`config.mk`:
```
export PLATFORM = ihp-sg13g2
export DESIGN_NAME = div_seq
export DESIGN_NICKNAME = d
export VERILOG_FILES = /design/src/rtl/ej32_pkg.sv /design/src/rtl/div_int.sv /design/src/rtl/div_seq.sv
export SDC_FILE = /design/constraint.sdc
export NUM_CORES = 1
export LEC_CHECK = 0
export BUFFER_PORTS_ARGS = -buffer_cell sg13g2_buf_2
export CAP_MARGIN = 10
export CORE_ASPECT_RATIO = 1.5
export CORE_MARGIN = 20
export CORE_UTILIZATION = 51
export CTS_CLUSTER_SIZE = 4
export DETAILED_ROUTE_END_ITERATION = 10
export PLACE_DENSITY = 0.71
export SLEW_MARGIN = 20
export SYNTH_ARGS = -nofsm -noshare
export SYNTH_HDL_FRONTEND = slang
export SYNTH_SLANG_ARGS = --single-unit
```
`constraint.sdc`:
```
create_clock -name clk -period 3.2 [get_ports clk]
set_clock_uncertainty 0.15 [all_clocks]
set_input_delay 0.32 -clock clk [delete_from_list [all_inputs] [get_ports clk]]
set_output_delay 0.32 -clock clk [all_outputs]
set_load 0.005 [all_outputs]
```
`src/rtl/ej32_pkg.sv`:
```
// ej32_pkg: shared width typedefs and divider sequencer types.
package ej32_pkg;
    typedef logic U1;
    typedef logic [31:0] DU;
    typedef enum logic [1:0] {IDLE, PREP, RUN, FIX} div_st_t;
    typedef enum logic {DIV_Q = 1'b0, DIV_R = 1'b1} div_op_t;
endpackage

```
`src/rtl/div_int.sv`:
```
// div_int: unsigned restoring divider, one quotient bit per cycle.
// rst loads x/y and launches DSZ iterations; busy stays high until they finish.
module div_int #(
    parameter int DSZ = 32
) (
    input  logic           clk,
    input  logic           rst,
    input  logic [DSZ-1:0] x,
    input  logic [DSZ-1:0] y,
    output logic           busy,
    output logic [DSZ-1:0] q,
    output logic [DSZ-1:0] r
);
    localparam int NW = $clog2(DSZ + 1);
    logic [DSZ-1:0] d;
    logic [NW-1:0] n;
    logic [DSZ:0] t, s;
    assign t = {r, q[DSZ-1]};
    assign s = t - {1'b0, d};
    assign busy = n != '0;
    always_ff @(posedge clk)
        if (rst) begin
            q <= x;
            r <= '0;
            d <= y;
            n <= NW'(DSZ);
        end else if (busy) begin
            r <= s[DSZ] ? t[DSZ-1:0] : s[DSZ-1:0];
            q <= {q[DSZ-2:0], ~s[DSZ]};
            n <= n - 1'b1;
        end
endmodule

```
`src/rtl/div_seq.sv`:
```
// div_seq: signed JVM idiv/irem sequencer around the unsigned div_int core.
// Define DIV_FASTPATH_EN to bypass the core for divisors 0, 1 and -1.
module div_seq
    import ej32_pkg::*;
#(
    parameter int DSZ = $bits(DU)
) (
    input  logic           clk,
    input  logic           rst,
    input  logic           req,
    input  logic           op,
    input  logic [DSZ-1:0] a,
    input  logic [DSZ-1:0] b,
    output logic           rdy,
    output logic           done,
    output logic           dz,
    output logic [DSZ-1:0] res
);
    div_st_t st;
    div_op_t opr;
    U1 sa, sb, fp, start, arm, busy, fast_ok;
    logic [DSZ-1:0] ma, mb, cq, cr, qm, rm, qs, rs;
`ifdef DIV_FASTPATH_EN
    assign fast_ok = b == '0 || b == DSZ'(1) || &b;
`else
    assign fast_ok = 1'b0;
`endif
    assign rdy = st == IDLE && !done;
    // fast path: |b| is 0 or 1, so the quotient magnitude is |a| and remainder is 0
    assign qm = fp ? ma : cq;
    assign rm = fp ? '0 : cr;
    assign qs = (sa ^ sb) ? -qm : qm;
    assign rs = sa ? -rm : rm;
    div_int #(.DSZ(DSZ)) u_core (
        .clk (clk),
        .rst (start),
        .x   (ma),
        .y   (mb),
        .busy(busy),
        .q   (cq),
        .r   (cr)
    );
    always_ff @(posedge clk or posedge rst)
        if (rst) begin
            st    <= IDLE;
            opr   <= DIV_Q;
            sa    <= 1'b0;
            sb    <= 1'b0;
            fp    <= 1'b0;
            ma    <= '0;
            mb    <= '0;
            start <= 1'b0;
            arm   <= 1'b0;
            done  <= 1'b0;
            dz    <= 1'b0;
            res   <= '0;
        end else begin
            start <= 1'b0;
            arm   <= start;
            done  <= 1'b0;
            case (st)
                IDLE: if (req && rdy) begin
                    opr   <= div_op_t'(op);
                    sa    <= a[DSZ-1];
                    sb    <= b[DSZ-1];
                    ma    <= a[DSZ-1] ? -a : a;
                    mb    <= b[DSZ-1] ? -b : b;
                    fp    <= fast_ok;
                    start <= !fast_ok;
                    st    <= fast_ok ? FIX : PREP;
                end
                PREP: st <= RUN;
                // the core's busy is stale until it has seen start
                RUN: if (!arm && !busy) st <= FIX;
                FIX: begin
                    res  <= mb == '0 ? '0 : (opr == DIV_R ? rs : qs);
                    dz   <= mb == '0;
                    done <= 1'b1;
                    st   <= IDLE;
                end
            endcase
        end
endmodule

```
==> flow_summary.ini <==
[outcome]
status = finished, final reports clean

[sta]
finalCriticalPeriod_ns = 2.77
max_freq_mhz = 361
rsz0062_at_grt = no
drv_fanout = 0
whs_ns = 0.0521
period_share_pct = 86.6
hold_viol_final = 0
tns_ns = 0
setup_ws_ns = 0.429
tightest_slew_ns = 0.672
finalSetupViolCount = 0
final-max-slew-violation-count = 0
max_slew_margin_pct = 73.2

[setup_path]
crit_fanout = 7
path_class = reg2reg
r2r_slack_ns = 0.43
critPathCaptureType = register
crit_arrival_ns = 2.82
reg2reg_depth = 13
r2r_start = u_core.r[2]$_SDFFE_PP0P_
r2r_end = res[31]$_DFFE_PP0P_
cp.required_ns = 3.25
start_kind = register

[route]
wl_microns = 47500
vias = 11600
vias_per_cell = 6.19
drtPass1Iterations = 5
drt-initial-drc-count = 566
drc_errors = 0
final_antenna_net_count = 0
wl_per_cell_microns = 25.4

[cts]
cts_tree = done
clkSlewWorstSetupHoldPaths_ns = 0.02
numCtsBuffers = 61
cts_resized = 0
post-cts-setup-buffers = 0
cts.sinks = 207
cts_buffer_depth = 3
root_buffer = buf_8
holdBufCountCts = 0
cts-htree-levels = 3
insertion_delay_ns = 0.33

[die]
die_width_microns = 216
row_count = 69
die_area_sq_mm = 0.0655
num_io_pins = 103
die_h_microns = 304
taps = 0
core_sq_mm = 0.0457
initial_utilization_pct = 51.7

[global_route]
grt_max_degree = 9
grt_pass1_vias = 11200
grt.overflow.total = 0
grt_usage_pct = 9.58
grt_pass1_wl_microns = 74300
antenna_found_initial = 0

[final_layout]
drive_gt1_share_pct = 9.67
fin_nets = 1937
final_cell_mix = o21ai_1, nand2_1, dfrbpq_1, buf_1
syn_to_final_growth_pct = 18.3
post-route-util_pct = 61.1
layout_commonest_cell = o21ai_1
diodes = 0
fillers = 2378

[placement]
gp_congestion = 0.506
hpwl_microns = 37300
portBuffers = 102
pre_cts_ws_ns = 0.465

[yosys]
synth.distinct_cells = 34
ys.flop_type = dfrbpq_1
ys_seq_elements = 207
ys_warn_count = 1
ys_seq_area_share_pct = 42.9
syn_inst = 1596
syn_area_sq_mm = 0.0236
avgSynthCellArea_sq_um = 14.8

[min_path]
min_path_cells = 3
whs_endpoint = ma[31]$_DFFE_PP0P_
worstHoldStart = a[30]
min_path_type = in2reg

[power]
p_leak_nw = 1290
max-vdd-ir-drop_uv = 12200
powerDensity_mw_per_mm2 = 546

[job]
maxCapViolCount = 0
report_power, final:
group	switching [mW]	internal [mW]
registers	0.790	5.26
logic	3.10	2.37
clock network	1.01	2.72
total	4.90	10.3
critical path: stages, from the launching register on:
cell and delay, ns:
dfrbpq_1 0.22, buf_1 0.17, nor4_2 0.19, nand4_1 0.26
nor4_2 0.20, nand3_1 0.22, or3_1 0.29, nor4_2 0.20
nand3_1 0.14, nand2b_2 0.17, or3_1 0.16, o21ai_1 0.10
xnor2_1 0.09, o21ai_1 0.08
sequential cells by signal, summed over array words and instances (netlist names):
name / cells
arm: 1
res: 32
dz: 1
opr: 1
done: 1
u_core.q: 32
sa: 1
u_core.n: 6
st: 2
sb: 1
u_core.r: 32
mb: 32
ma: 32
start: 1
u_core.d: 32
cells by family (layout without fill, tap and decap cells):
kind of cell	Yosys count	in the layout	share of synthesized area, %
AO/OA/AOI/OAI	357	357	14.2
other	1	102	0.0307
multiplexers	28	28	2.15
buffers and inverters	190	365	6.20
flip-flops	207	207	42.9
XOR/XNOR	155	155	9.52
AND/OR/NAND/NOR	658	658	25.0
final cells by class:
type	instances	area, sq um	area share, %
Tie cell	102	740	2.65
Clock inverter	1	5.44	0.0195
Inverter	55	299	1.07
Multi-Input combinational cell	1198	12000	43.0
Timing Repair Buffer	244	1990	7.12
Clock buffer	65	2750	9.85
Sequential cell	207	10100	36.3
worst max-delay path by stage:
stage | start | end | cells past startpoint
floorplan | rst | arm$_DFF_PP0_ | 1
global placement | u_core.r[2]$_SDFFE_PP0P_ | res[31]$_DFFE_PP0P_ | 13
detailed placement | u_core.r[2]$_SDFFE_PP0P_ | res[31]$_DFFE_PP0P_ | 13
CTS | u_core.r[2]$_SDFFE_PP0P_ | res[31]$_DFFE_PP0P_ | 13
global route | u_core.r[5]$_SDFFE_PP0P_ | u_core.r[3]$_SDFFE_PP0P_ | 15
finish | u_core.r[2]$_SDFFE_PP0P_ | res[31]$_DFFE_PP0P_ | 13
metal layers:
metal   vias up  GRT usage, %  wire [microns]
Metal2     5184          26.5           27300
Metal4        0         0.591            2840
Metal1     6018             -               -
Metal3      377          12.6           17400
Metal5        -             0               0
Yosys cell counts (19+ instances only):
cell	number	share of area, %
nor2_1	103	3.2
inv_1	55	1.3
and2_1	33	1.3
xor2_1	78	4.8
or2_1	19	0.73
nor3_1	36	1.4
buf_1	115	3.5
a21oi_1	99	3.8
nor4_1	41	1.9
dfrbpq_1	207	43
nand2_1	225	6.9
o21ai_1	226	8.7
xnor2_1	77	4.7
and4_1	28	1.7
mux2_1	28	2.2
nand3_1	21	0.81
nand2b_1	52	2.0
nor2b_1	36	1.4
through the flow:
step | cell area [sq um] | power (mW) | cells
finish | 27900 | 15.2 | 1872
global route | 27900 | 16.1 | 1872
CTS | 27900 | 15.2 | 1872
detailed placement | 25200 | 11.5 | 1806
global placement | 25200 | 11.3 | 1806
floorplan | 24400 | 10.1 | 1697
Power figures use the tool's default switching activity.
